===== src/rtl/cpu_pkg.sv =====
// Shared definitions for the instruction/data memory arbiter: state encoding
// and the default starvation limit.
package cpu_pkg;

    typedef enum logic [2:0] {
        IDLE   = 3'd0,
        BUSY_I = 3'd1,
        BUSY_D = 3'd2,
        RESP_I = 3'd3,
        RESP_D = 3'd4
    } arbState_t;

    localparam int STARVE_MAX_DEF = 4;

endpackage


===== src/rtl/arb_starve_cnt.sv =====
// Saturating count of consecutive data grants made while a fetch was waiting;
// sat tells the arbiter that the fetch side must win the next contention.
module arb_starve_cnt
    import cpu_pkg::*;
#(
    parameter int STARVE_MAX = STARVE_MAX_DEF
) (
    input  logic clock,
    input  logic start,
    input  logic inc,
    input  logic clr,
    output logic sat
);

    localparam int CNT_W = (STARVE_MAX > 0) ? $clog2(STARVE_MAX + 1) : 1;
    localparam logic [CNT_W-1:0] CNT_MAX = CNT_W'(STARVE_MAX);

    logic [CNT_W-1:0] starveCnt;

    function automatic logic [CNT_W-1:0] satInc(input logic [CNT_W-1:0] cnt);
        return (cnt == CNT_MAX) ? cnt : cnt + 1'b1;
    endfunction

    always_ff @(posedge clock or negedge start) begin
        if (!start) begin
            starveCnt <= '0;
        end else if (clr) begin
            starveCnt <= '0;
        end else if (inc) begin
            starveCnt <= satInc(starveCnt);
        end
    end

    assign sat = (starveCnt == CNT_MAX);

endmodule


===== src/rtl/mem_arbiter.sv =====
// Arbitrates a single-port memory between an instruction fetch port and a
// data load/store port, with bounded starvation of the fetch side.
module mem_arbiter
    import cpu_pkg::*;
#(
    parameter int ADDR_W     = 32,
    parameter int STARVE_MAX = STARVE_MAX_DEF
) (
    input  logic              clock,
    input  logic              start,
    input  logic              i_req,
    input  logic [ADDR_W-1:0] i_addr,
    output logic              i_ready,
    output logic [31:0]       i_rdata,
    input  logic              d_req,
    input  logic              d_we,
    input  logic [ADDR_W-1:0] d_addr,
    input  logic [31:0]       d_wdata,
    output logic              d_ready,
    output logic [31:0]       d_rdata,
    output logic              mem_req,
    output logic              mem_we,
    output logic [ADDR_W-1:0] mem_addr,
    output logic [31:0]       mem_wdata,
    input  logic              mem_ready,
    input  logic [31:0]       mem_rdata,
    output logic              busy
);

    arbState_t         state;
    arbState_t         stateNext;
    logic              grantI;
    logic              grantD;
    logic              starveSat;
    logic [ADDR_W-1:0] addrQ;
    logic              weQ;
    logic [31:0]       wdataQ;
    logic [31:0]       iRdataQ;
    logic [31:0]       dRdataQ;

    always_comb begin
        stateNext = state;
        grantI    = 1'b0;
        grantD    = 1'b0;
        case (state)
            IDLE: begin
                // Data wins contention until the fetch side has waited STARVE_MAX grants
                if (d_req && (!i_req || !starveSat)) begin
                    grantD    = 1'b1;
                    stateNext = BUSY_D;
                end else if (i_req) begin
                    grantI    = 1'b1;
                    stateNext = BUSY_I;
                end
            end
            BUSY_I:  if (mem_ready) stateNext = RESP_I;
            BUSY_D:  if (mem_ready) stateNext = RESP_D;
            RESP_I:  stateNext = IDLE;
            RESP_D:  stateNext = IDLE;
            default: stateNext = IDLE;
        endcase
    end

    always_ff @(posedge clock or negedge start) begin
        if (!start) begin
            state <= IDLE;
        end else begin
            state <= stateNext;
        end
    end

    always_ff @(posedge clock or negedge start) begin
        if (!start) begin
            addrQ  <= '0;
            weQ    <= 1'b0;
            wdataQ <= '0;
        end else if (grantD) begin
            addrQ  <= d_addr;
            weQ    <= d_we;
            wdataQ <= d_wdata;
        end else if (grantI) begin
            addrQ  <= i_addr;
            weQ    <= 1'b0;
            wdataQ <= '0;
        end
    end

    always_ff @(posedge clock or negedge start) begin
        if (!start) begin
            iRdataQ <= '0;
            dRdataQ <= '0;
        end else begin
            if (state == BUSY_I && mem_ready) iRdataQ <= mem_rdata;
            if (state == BUSY_D && mem_ready && !weQ) dRdataQ <= mem_rdata;
        end
    end

    arb_starve_cnt #(
        .STARVE_MAX(STARVE_MAX)
    ) uStarve (
        .clock(clock),
        .start(start),
        .inc  (grantD && i_req),
        .clr  (grantI || (grantD && !i_req)),
        .sat  (starveSat)
    );

    // Handshake outputs come from the state register alone
    assign busy      = (state != IDLE);
    assign mem_req   = (state == BUSY_I) || (state == BUSY_D);
    assign mem_we    = (state == BUSY_D) && weQ;
    assign mem_addr  = mem_req ? addrQ : '0;
    assign mem_wdata = (state == BUSY_D) ? wdataQ : '0;
    assign i_ready   = (state == RESP_I);
    assign d_ready   = (state == RESP_D);
    assign i_rdata   = iRdataQ;
    assign d_rdata   = dRdataQ;

endmodule


===== config.mk =====
export PLATFORM = asap7
export DESIGN_NAME = mem_arbiter
export DESIGN_NICKNAME = d
export VERILOG_FILES = /design/src/rtl/cpu_pkg.sv /design/src/rtl/arb_starve_cnt.sv /design/src/rtl/mem_arbiter.sv
export SDC_FILE = /design/constraint.sdc
export NUM_CORES = 1
export LEC_CHECK = 0
export ABC_AREA = 0
export BUFFER_PORTS_ARGS = -buffer_cell BUFx2_ASAP7_75t_R
export CAP_MARGIN = 10
export CORE_MARGIN = 1.5
export CORE_UTILIZATION = 40
export CORNER = TC
export CTS_BUF_LIST = BUFx8_ASAP7_75t_R
export DETAILED_ROUTE_END_ITERATION = 7
export GPL_TIMING_DRIVEN = 1
export PLACE_DENSITY = 0.7
export SKIP_CTS_REPAIR_TIMING = 1
export SLEW_MARGIN = 25
export SYNTH_ARGS = -nofsm -noshare
export SYNTH_HDL_FRONTEND = slang
export SYNTH_SLANG_ARGS = --single-unit

===== constraint.sdc =====
# times in ps, capacitances in fF
create_clock -name clock -period 730 [get_ports clock]
set_clock_uncertainty 5 [all_clocks]
set_input_delay 36.5 -clock clock [delete_from_list [all_inputs] [get_ports clock]]
set_output_delay 36.5 -clock clock [all_outputs]
set_load 2 [all_outputs]

Word-level counts from Yosys, hierarchy flattened. Index checks and enable logic that the tools add are counted.

Input port bits: 134. Word-level logic and storage cells: 57. Output and inout bits: 133. Bits in registers: 135.

Reductions and logical operators: 19. Eq/ne operators: 9. $add $sub $neg: 1. Muxes and demuxes: 21.

Operators with widths (count): 32-bit 2-to-1 mux (6); 3-bit 2-to-1 mux (7); 3-bit one-hot mux with 3 select lines (1); 1-bit logical AND (7); 1-bit 2-to-1 mux (7); 3-bit by 2-bit == test with 1-bit output, second input constant (2); 3-bit == test, second input constant (2); 2-bit inequality test, second input constant (2); 2-bit nonzero test (2); 3-bit by 1-bit adder with 3-bit output, second input constant (1); 3-bit by 1-bit == test with 1-bit output, second input constant (1); 1-bit logical NOT (3); 3-bit logical NOT (1); 1-bit logical OR (3); 3-bit inequality test, second input constant (1); 3-bit AND reduction (1); 3-bit nonzero test (1); 2-bit by 1-bit inequality test with 1-bit output, second input constant (1); 2-bit AND reduction (1).

Logic depth before layout (Yosys ltp). Gate-level depths: netlist of the first run.

Word-level depth: 10. Mapped depth: 7. Gate-level depth less buffers: 4.

Modules after synthesis. Synthesis of the first run repeated with hierarchy kept, for this count alone.

Cell total of the unflattened synthesis: 745. Area total of the unflattened synthesis: 110.954 sq um.

By module, submodules not included: mem_arbiter (area each 108.563 sq um, sequential area each 50.039 sq um, cells an instance 726, times used 1); arb_starve_cnt (area each 2.391 sq um, sequential area each 1.137 sq um, cells an instance 19, times used 1).

Least setup slack after synthesis of the first run. OpenSTA, ideal clock, no wires.

Kind: register to output. Start: register state[0]. End: output port mem_wdata[10]. Path buffers: 2. Data required time: 688.5 ps. Data arrival time: 215.5 ps. Cell stages (with the launch flop): 6. Path slack: 473.0 ps. Cell sequence: DFFASRHQNx1 INVx1 OR3x1 BUFx2 BUFx2 NOR2x1.

Longest elaborated chain between the ends: 2.

Ends and longest elaborated chain: start, declared (line mem_arbiter.sv:30) `arbState_t state;`; start signal, assigned (line mem_arbiter.sv:68) `state <= stateNext;`; 3-bit by 2-bit == test with 1-bit output (line mem_arbiter.sv:113) `assign mem_wdata = (state == BUSY_D) ? wdataQ : '0;`; 32-bit 2-to-1 mux (line mem_arbiter.sv:113); end, declared (line mem_arbiter.sv:24) `output logic [31:0] mem_wdata,`.

No other way between the ends.

Worst setup path after layout of the first run.
Start: register state[2]. End: output port busy.

Longest elaborated chain between the ends: 1.

Ends and longest elaborated chain: 3-bit nonzero test (line mem_arbiter.sv:109) `assign busy = (state != IDLE);`; end, declared (line mem_arbiter.sv:27) `output logic busy`.

No other way between the ends.

==> impl_metrics.ini, run 1 <==
[status]
outcome = completed

[die]
core_area_um2 = 233
die_x_um = 18.4
rows = 56
pin_count = 267
fp.dieH_um = 18.4
dieArea_um2 = 340
initial_core_util_pct = 40.9

[setup_path]
crit_cells = 4
rr_worst_depth = 4
worstSetupEndpointType = output port
critPathArrivalTime_ps = 374
critPathBufInv = 3
crit_end = busy
slowest_stage = DFFASRHQNx1
reg2reg_slack_ps = 364
cpPeakStageDelay_ps = 85
r2r_start = state[2]$_DFFE_PN0P_
worstSetupStartpoint = state[2]$_DFFE_PN0P_
worstSetupPathType = flop to output port
cpLargestDelayFamily = buffers and inverters
cp.required_ps = 689
path_cells = AND3x1, BUFx3, INVx1, BUFx2
path_max_fanout = 69
worstReg2RegEnd = wdataQ[20]$_DFFE_PN0P_
start_kind = flop

[timing]
tns_ps = 0
max-slew-margin-rel_pct = 17.9
setup_viol = 0
rsz0062_at_grt = no
slew_violations = 0
fmax_mhz = 2400
worst_pin_slew_ps = 263
period_minus_slack_ps = 416
hold_violations = 0
min_period_over_period_pct = 57.0

[layout]
fin_cells = 1252
diodes = 0
fin_nets = 1261
seqCellArea_um2 = 51.2
multiInputGateArea_um2 = 32.4
drive_gt1_share_pct = 34.1
syn_to_final_growth_pct = 39.3
nFillCells = 1204

[power]
cellPowerDensity_nw_per_um2 = 9510
ir_drop_v = 0.00315
p_leak_nw = 84.9

[min_path]
min_path_type = input port to flop
hold_start = i_addr[3]

[synthesis]
yosys_warnings = 1
synth.avg_cell_area_um2 = 0.142
synthArstFlopShare_pct = 100
synth_area_um2 = 95.2
yosysSeqAreaShare_pct = 53.7
netlist_instances = 672
synth_top_area_share_pct = 53.7
synth_area_leaders = DFFASRHQNx1 54%, NOR2x1 12%, INVx1 7.9%
ys_types = 22
yosys_register_bits = 135
yosysMostFrequentCell = INVx1
synthFlopType = DFFASRHQNx1
yosysTopAreaCell = DFFASRHQNx1
yosys-top-cells-count = 171 x INVx1, 135 x DFFASRHQNx1, 131 x NOR2x1, 67 x AO21x1, 37 x AO32x1

[grt]
grtUsageTotal_pct = 8.11
overflow = 0
grt_pass1_wl_mm = 3.57
grt_max_degree = 77
grt_pass1_vias = 6586

[clock_tree]
cts_tree = done
root_buffer = BUFx8
cts_max_path_buffers = 2
cts_sinks = 135
cts-buffers-inserted = 17
cts_htree_levels = 4
insertion_delay_ps = 63
path_clk_slew_ps = 18

[drt]
totalWireLength_mm = 2.39
wl_per_cell_um = 1.91
viasPerCell = 5.99
ant_nets = 0
drt-initial-drc-count = 220
remaining_drc_errors = 0
vias = 7494
drtPass1Iterations = 4

[placed_design]
dp_cells = 1143
portBuffers = 266
gp_congestion = 0.548
dpl.hpwl_mm = 1.71

[run]
maxCapViolCount = 0
[metrics by stage]
stage | instance area, um2 | hold WS, ps | total power (W) | utilization [%] | setup slack, ps
2_1_floorplan | 101 | 10.3 | 0.000891 | - | 473
3_3_place_gp | 120 | 53.8 | 0.00106 | 51.7 | 383
3_5_place_dp | 120 | 54.3 | 0.00106 | 51.7 | 382
4_1_cts | 126 | -13.5 | 0.00125 | 54.0 | 331
5_1_grt | 133 | 1.09 | 0.00131 | 57.0 | 310
6_report | 133 | 4.28 | 0.00126 | 57.0 | 314
[power breakdown]
group / internal [W] / leakage (nW) / total (W) / switching (W)
Sequential: 0.000368 / 23.4 / 0.000452 / 0.0000843
Combinational: 0.000278 / 55.7 / 0.000622 / 0.000344
Clock: 0.0000902 / 5.78 / 0.000187 / 0.0000972
[how the worst min path moves through the flow]
stage	to	slack (ps)	cells past startpoint
2_1_floorplan	addrQ[0]$_DFFE_PN0P_	10	0
3_3_place_gp	addrQ[9]$_DFFE_PN0P_	54	1
3_5_place_dp	addrQ[6]$_DFFE_PN0P_	54	1
4_1_cts	i_rdata[16]$_DFFE_PN0P_	-13	2
5_1_grt	addrQ[9]$_DFFE_PN0P_	1	4
6_report	addrQ[3]$_DFFE_PN0P_	4	4
[kinds of logic after synthesis]
| logic type | synth area share [%] |
|---|---|
| flip-flops | 53.7 |
| AND/OR/NAND/NOR | 13.2 |
| other | 0.0459 |
| AO/OA/AOI/OAI | 20.7 |
| buffers and inverters | 12.2 |
| XOR/XNOR | 0.168 |
[per-layer routing]
| metal | routed length (um) | global-route usage (%) | vias up |
|---|---|---|---|
| M1 | - | - | 2906 |
| M2 | 828 | 17.4 | 3858 |
| M3 | 1070 | 13.9 | 576 |
| M4 | 351 | 5.72 | 148 |
| M5 | 143 | 3.56 | 4 |
| M6 | 0 | 0 | 2 |
| M7 | 0 | 0 | - |
[layout make-up]
| type | instances | share of cell area [%] |
|---|---|---|
| clock buffer | 17 | 2.24 |
| sequential | 135 | 38.6 |
| timing repair buffer | 350 | 20.3 |
| clock inverter | 15 | 1.87 |
| inverter | 171 | 5.64 |
| tap | 112 | 2.46 |
| multi-input combinational | 317 | 24.4 |
| tie | 135 | 4.45 |
[state kept, by name (all words and copies together) (netlist names)]
name and count:
weQ 1, d_rdata 32, addrQ 32, uStarve.starveCnt 3
wdataQ 32, i_rdata 32, state 3
[worst reg2reg max path, stage by stage, from the launching register on]
cell and delay, ps:
DFFASRHQNx1 85, AND3x1 43, OAI21x1 50, BUFx3 83, AO32x1 94
[placed cells by master (no fill, tap or decap), types with 3 or more instances in the layout]
cell type     synthesis  layout
INVx3                 0       3
BUFx3                12       7
AO21x1               67      67
NAND2x1               3       3
AOI22x1              32      32
INVx1               171     171
CKINVDCx5p33          0       4
NOR2x1              131     131
BUFx2                30     337
AO22x1               32      32
BUFx16f               0       4
DFFASRHQNx1         135     135
INVx4                 0       4
TIEHIx1               1     135
BUFx8                 0      17
AND3x1                4       4
AO32x1               37      37
Note: power is estimated with default switching activity, not from simulation.
==> run 2: changes to the inputs <==
--- a/config.mk
+++ b/config.mk
@@ -14,7 +14,7 @@
 export CTS_BUF_LIST = BUFx8_ASAP7_75t_R
 export DETAILED_ROUTE_END_ITERATION = 7
 export GPL_TIMING_DRIVEN = 1
-export PLACE_DENSITY = 0.7
+export PLACE_DENSITY = 0.72
 export SKIP_CTS_REPAIR_TIMING = 1
 export SLEW_MARGIN = 25
 export SYNTH_ARGS = -nofsm -noshare
==> constraint.sdc (replaced) <==
# times in ps, capacitances in fF
create_clock -name clock -period 350 [get_ports clock]
set_clock_uncertainty 5 [all_clocks]
set_input_delay 17.5 -clock clock [delete_from_list [all_inputs] [get_ports clock]]
set_output_delay 17.5 -clock clock [all_outputs]
set_load 2 [all_outputs]
==> run 2 against run 1 <==
  * Via count rose by 11%
  * Flip-flop and latch count did not move
  * Sequential share of layout area fell by 2.4 points
  * Non-clock buffer count rose by 139
  * Clock power rose by 100%
  * Final area rose by 6.8%
  * Worst setup slack got worse by 300 ps
  * Largest cell class unchanged
==> impl_metrics.ini, run 2 (synthesis gave the netlist of run 1 again) <==
[grt]
overflow = 0
grtUsageTotal_pct = 8.15
grt_max_degree = 70
grt_pass1_wl_mm = 3.60
grt_pass1_vias = 6639

[layout]
diodes = 0
mostFrequentLayoutCell = BUFx2
final_cell_mix = 469 x BUFx2, 171 x INVx1, 135 x DFFASRHQNx1, 135 x TIEHIx1, 131 x NOR2x1
syn_to_final_growth_pct = 48.8
design_area_um2 = 142
drive_gt1_share_pct = 41.3
fin_nets = 1400

[setup_path]
slowest_stage = DFFASRHQNx1
crit_cells = 5
cp.required_ps = 328
reg2reg_slack_ps = 49
path_cells = INVx1, OR3x2, BUFx6f, NOR2x1, BUFx2
start_kind = flop
cpPeakStageDelay_ps = 76
r2r_start = state[1]$_DFFE_PN0P_
crit_end = mem_wdata[29]
path_max_fanout = 29
worstSetupPathType = flop to output port
worstSetupEndpointType = output port
critPathBufInv = 3
cpLargestDelayFamily = buffers and inverters
worstSetupStartpoint = state[0]$_DFFE_PN0P_
rr_worst_depth = 6
critPathArrivalTime_ps = 312
worstReg2RegEnd = d_rdata[25]$_DFFE_PN0P_

[placed_design]
dpl.hpwl_mm = 1.79
gp_congestion = 0.554
portBuffers = 266
placed_cell_area_um2 = 122

[power]
cellPowerDensity_nw_per_um2 = 18800
ir_drop_v = 0.00644
p_leak_nw = 92.7

[die]
pin_count = 267
dieArea_um2 = 340
initial_core_util_pct = 40.9
core_area_um2 = 233
rows = 56
fp.dieH_um = 18.4
die_x_um = 18.4

[clock_tree]
cts_tree = done
cts_htree_levels = 4
cts_sinks = 135
root_buffer = BUFx8
cts-buffers-inserted = 17
cts_max_path_buffers = 2
insertion_delay_ps = 61
path_clk_slew_ps = 18

[drt]
viasPerCell = 5.98
drt-initial-drc-count = 183
drtPass1Iterations = 4
dr_wl_m3_mm = 1.16
totalWireLength_mm = 2.56
ant_nets = 0
wl_m4_um = 405
vias = 8311
wl_m2_um = 860
remaining_drc_errors = 0
wl_per_cell_um = 1.84

[status]
outcome = completed

[timing]
fmax_mhz = 2990
slew_violations = 0
worst_pin_slew_ps = 187
hold_violations = 0
setup_viol = 0
tns_ps = 0
rsz0062_at_grt = no
period_minus_slack_ps = 334
min_period_over_period_pct = 95.5
max-slew-margin-rel_pct = 41.6

[min_path]
min_path_type = input port to flop
hold_start = d_addr[9]

[run]
maxCapViolCount = 0
[run 2: changes by cell type in the layout (fill, tap and decap cells not counted), moves of 2 or more]
cell,previous run,this run
INVx2,1,4
BUFx6f,0,7
CKINVDCx5p33,4,2
INVx4,4,2
BUFx3,7,10
BUFx10,0,2
BUFx16f,4,0
INVx5,1,3
BUFx2,337,469
[run 2: worst min-delay path, cell delays in order]
cell and delay (ps):
BUFx2 15, INVx1 6, AO22x1 19, BUFx2 18, AOI22x1 9
[run 2: per-layer routing]
layer / global-route usage (%) / part of all wire (%)
M7: 0 / 0
M6: 0 / 0
M5: 3.25 / 5.1
M4: 4.79 / 16
M3: 14.1 / 45
M2: 18.5 / 34
[run 2: power by group]
part / switching (W) / internal [W]
combinational: 0.000734 / 0.000609
sequential: 0.000181 / 0.000767
clock: 0.000192 / 0.000184
[run 2: how the worst min path moves through the flow]
stage	to	slack, ps	cells after the start
after floorplan	addrQ[0]$_DFFE_PN0P_	-9	0
after global placement	d_rdata[14]$_DFFE_PN0P_	37	1
after detailed placement	i_rdata[14]$_DFFE_PN0P_	38	1
after CTS	i_rdata[14]$_DFFE_PN0P_	-32	1
after global routing	addrQ[11]$_DFFE_PN0P_	0.04	5
final	addrQ[9]$_DFFE_PN0P_	2	5
[run 2: cell type report]
| class | count | area [um2] |
|---|---|---|
| fillers | 1192 | 91.0 |
| flip-flops and latches | 135 | 51.2 |
| repair buffers | 489 | 36.6 |
| multi-input cells | 317 | 32.4 |
| inverters | 171 | 7.48 |
| tie cells | 135 | 5.90 |
| well taps | 112 | 3.27 |
| clock buffers | 17 | 2.97 |
| clock inverters | 14 | 1.85 |
[run 2: metrics by stage]
step | total power [W] | utilization, % | std cells | setup WS, ps | hold slack (ps)
2_1_floorplan | 0.00186 | - | 806 | 103 | -8.66
3_3_place_gp | 0.00223 | 52.2 | 1150 | 71.1 | 37.2
3_5_place_dp | 0.00224 | 52.2 | 1150 | 64.6 | 38.3
4_1_cts | 0.00262 | 54.3 | 1181 | 1.19 | -31.9
5_1_grt | 0.00277 | 60.9 | 1390 | 0.776 | 0.0433
6_report | 0.00267 | 60.9 | 1390 | 15.7 | 2.08
==> run 3: changes to the inputs <==
--- a/config.mk
+++ b/config.mk
@@ -14,7 +14,7 @@
 export CTS_BUF_LIST = BUFx8_ASAP7_75t_R
 export DETAILED_ROUTE_END_ITERATION = 7
 export GPL_TIMING_DRIVEN = 1
-export PLACE_DENSITY = 0.72
+export PLACE_DENSITY = 0.73
 export SKIP_CTS_REPAIR_TIMING = 1
 export SLEW_MARGIN = 25
 export SYNTH_ARGS = -nofsm -noshare
==> run 3 against run 2 <==
  * Critical path type unchanged
  * Critical path depth stayed put
  * Count of clock-buffer cells in the layout rose by 1
  * Utilization down 0.34 points
  * Combinational power hardly changed
  * Routed wire length is 0.82% lower
  * Sequential power about the same
  * Register-to-register slack worse by 9 ps
  * Largest cell class unchanged
==> impl_metrics.ini, run 3 (synthesis gave the netlist of run 1 again) <==
[status]
outcome = completed

[power]
p_leak_nw = 92.1
cellPowerDensity_nw_per_um2 = 18800
ir_drop_v = 0.00621

[placed_design]
portBuffers = 266
dpl.hpwl_mm = 1.80
gp_congestion = 0.549

[timing]
setup_viol = 0
slew_violations = 0
tns_ps = 0
fmax_mhz = 2990
hold_violations = 0
fin_hold_ws_ps = 2.16
rsz0062_at_grt = no
worst_pin_slew_ps = 173
period_minus_slack_ps = 334
max-slew-margin-rel_pct = 45.8
min_period_over_period_pct = 95.5

[grt]
grt_max_degree = 70
grt_pass1_vias = 6841
overflow = 0
grtUsageTotal_pct = 8.34
grt_pass1_wl_mm = 3.68

[clock_tree]
path_clk_slew_ps = 17
cts_htree_levels = 4
cts_max_path_buffers = 2
insertion_delay_ps = 62
cts_tree = done
cts-buffers-inserted = 17
root_buffer = BUFx8
cts_sinks = 135

[setup_path]
critPathArrivalTime_ps = 312
cp.required_ps = 328
start_kind = flop
path_max_fanout = 13
worstSetupPathType = flop to output port
worstSetupEndpointType = output port

[layout]
nFillCells = 1200
final_cell_mix = 471 x BUFx2, 173 x INVx1, 135 x DFFASRHQNx1, 135 x TIEHIx1, 131 x NOR2x1
drive_gt1_share_pct = 41.1
syn_to_final_growth_pct = 47.9
fin_nets = 1398
mostFrequentLayoutCell = BUFx2
diodes = 0

[die]
initial_core_util_pct = 40.9
fp.dieH_um = 18.4
pin_count = 267
dieArea_um2 = 340
core_area_um2 = 233
rows = 56
die_x_um = 18.4

[min_path]
min_path_type = input port to flop

[drt]
totalWireLength_mm = 2.54
viasPerCell = 5.94
vias = 8246
wl_per_cell_um = 1.83
ant_nets = 0
drt-initial-drc-count = 251
remaining_drc_errors = 0
drtPass1Iterations = 4

[run]
maxCapViolCount = 0
run 3: changes by cell type in the layout (fill, tap and decap cells not counted):
| cell | before | now |
|---|---|---|
| BUFx8 | 17 | 18 |
| BUFx10 | 2 | 1 |
| BUFx3 | 10 | 4 |
| BUFx6f | 7 | 10 |
| INVx1 | 171 | 173 |
| BUFx2 | 469 | 471 |
| CKINVDCx6p67 | 1 | 0 |
| INVx4 | 2 | 3 |
| CKINVDCx5p33 | 2 | 0 |
run 3: per-layer routing:
metal | global-route usage, % | wire length (um) | vias to the layer above
M6 | 0 | 0 | 0
M2 | 17.9 | 873 | 4325
M3 | 14.6 | 1170 | 603
M4 | 5.32 | 352 | 136
M5 | 3.75 | 144 | 2
M7 | 0 | 0 | -
M1 | - | - | 3180
run 3: worst paths after layout:
| path | end | slack [ps] | depth (start not counted) | from |
|---|---|---|---|---|
| worst max-delay path | mem_wdata[29] | 16 | 5 | state[0]$_DFFE_PN0P_ |
| worst min-delay path | addrQ[13]$_DFFE_PN0P_ | 2 | 5 | d_addr[13] |
| worst max register to register | uStarve.starveCnt[1]$_DFFE_PN0P_ | 39 | 6 | state[2]$_DFFE_PN0P_ |
| worst min register to register | addrQ[27]$_DFFE_PN0P_ | 54 | 1 | addrQ[27]$_DFFE_PN0P_ |
| max in group asynchronous | d_rdata[5]$_DFFE_PN0P_ | 225 | 5 | start |
| min in group asynchronous | d_rdata[26]$_DFFE_PN0P_ | 5 | 4 | start |
run 3: area by class of cell:
cell class | count | area, um2 | share of cell area, %
repair buffers | 487 | 36.5 | 25.9
flip-flops and latches | 135 | 51.2 | 36.3
clock inverters | 14 | 1.04 | 0.735
inverters | 171 | 7.48 | 5.31
multi-input cells | 317 | 32.4 | 23.0
well taps | 112 | 3.27 | 2.32
tie cells | 135 | 5.90 | 4.19
clock buffers | 18 | 3.15 | 2.24
run 3: stage by stage:
step	area, um2	cells	total power [W]	worst slack [ps]	utilization (%)
floorplan	101	806	0.00186	103	-
global placement	122	1151	0.00223	60.5	52.3
detailed placement	122	1151	0.00224	55.6	52.3
CTS	126	1183	0.00261	-8.29	54.1
global route	141	1389	0.00276	0.945	60.6
finish	141	1389	0.00265	15.8	60.6
run 3: report_power, final:
| part | total [W] | internal [W] | switching, W |
|---|---|---|---|
| sequential | 0.000948 | 0.000767 | 0.000180 |
| clock | 0.000371 | 0.000189 | 0.000182 |
| combinational | 0.00133 | 0.000603 | 0.000732 |
| total | 0.00265 | 0.00156 | 0.00109 |
run 3: critical path, cell delays in order (launching register included):
cell,delay [ps]
DFFASRHQNx1,77
INVx1,26
OR3x2,65
BUFx6f,38
NOR2x1,15
BUFx2,23
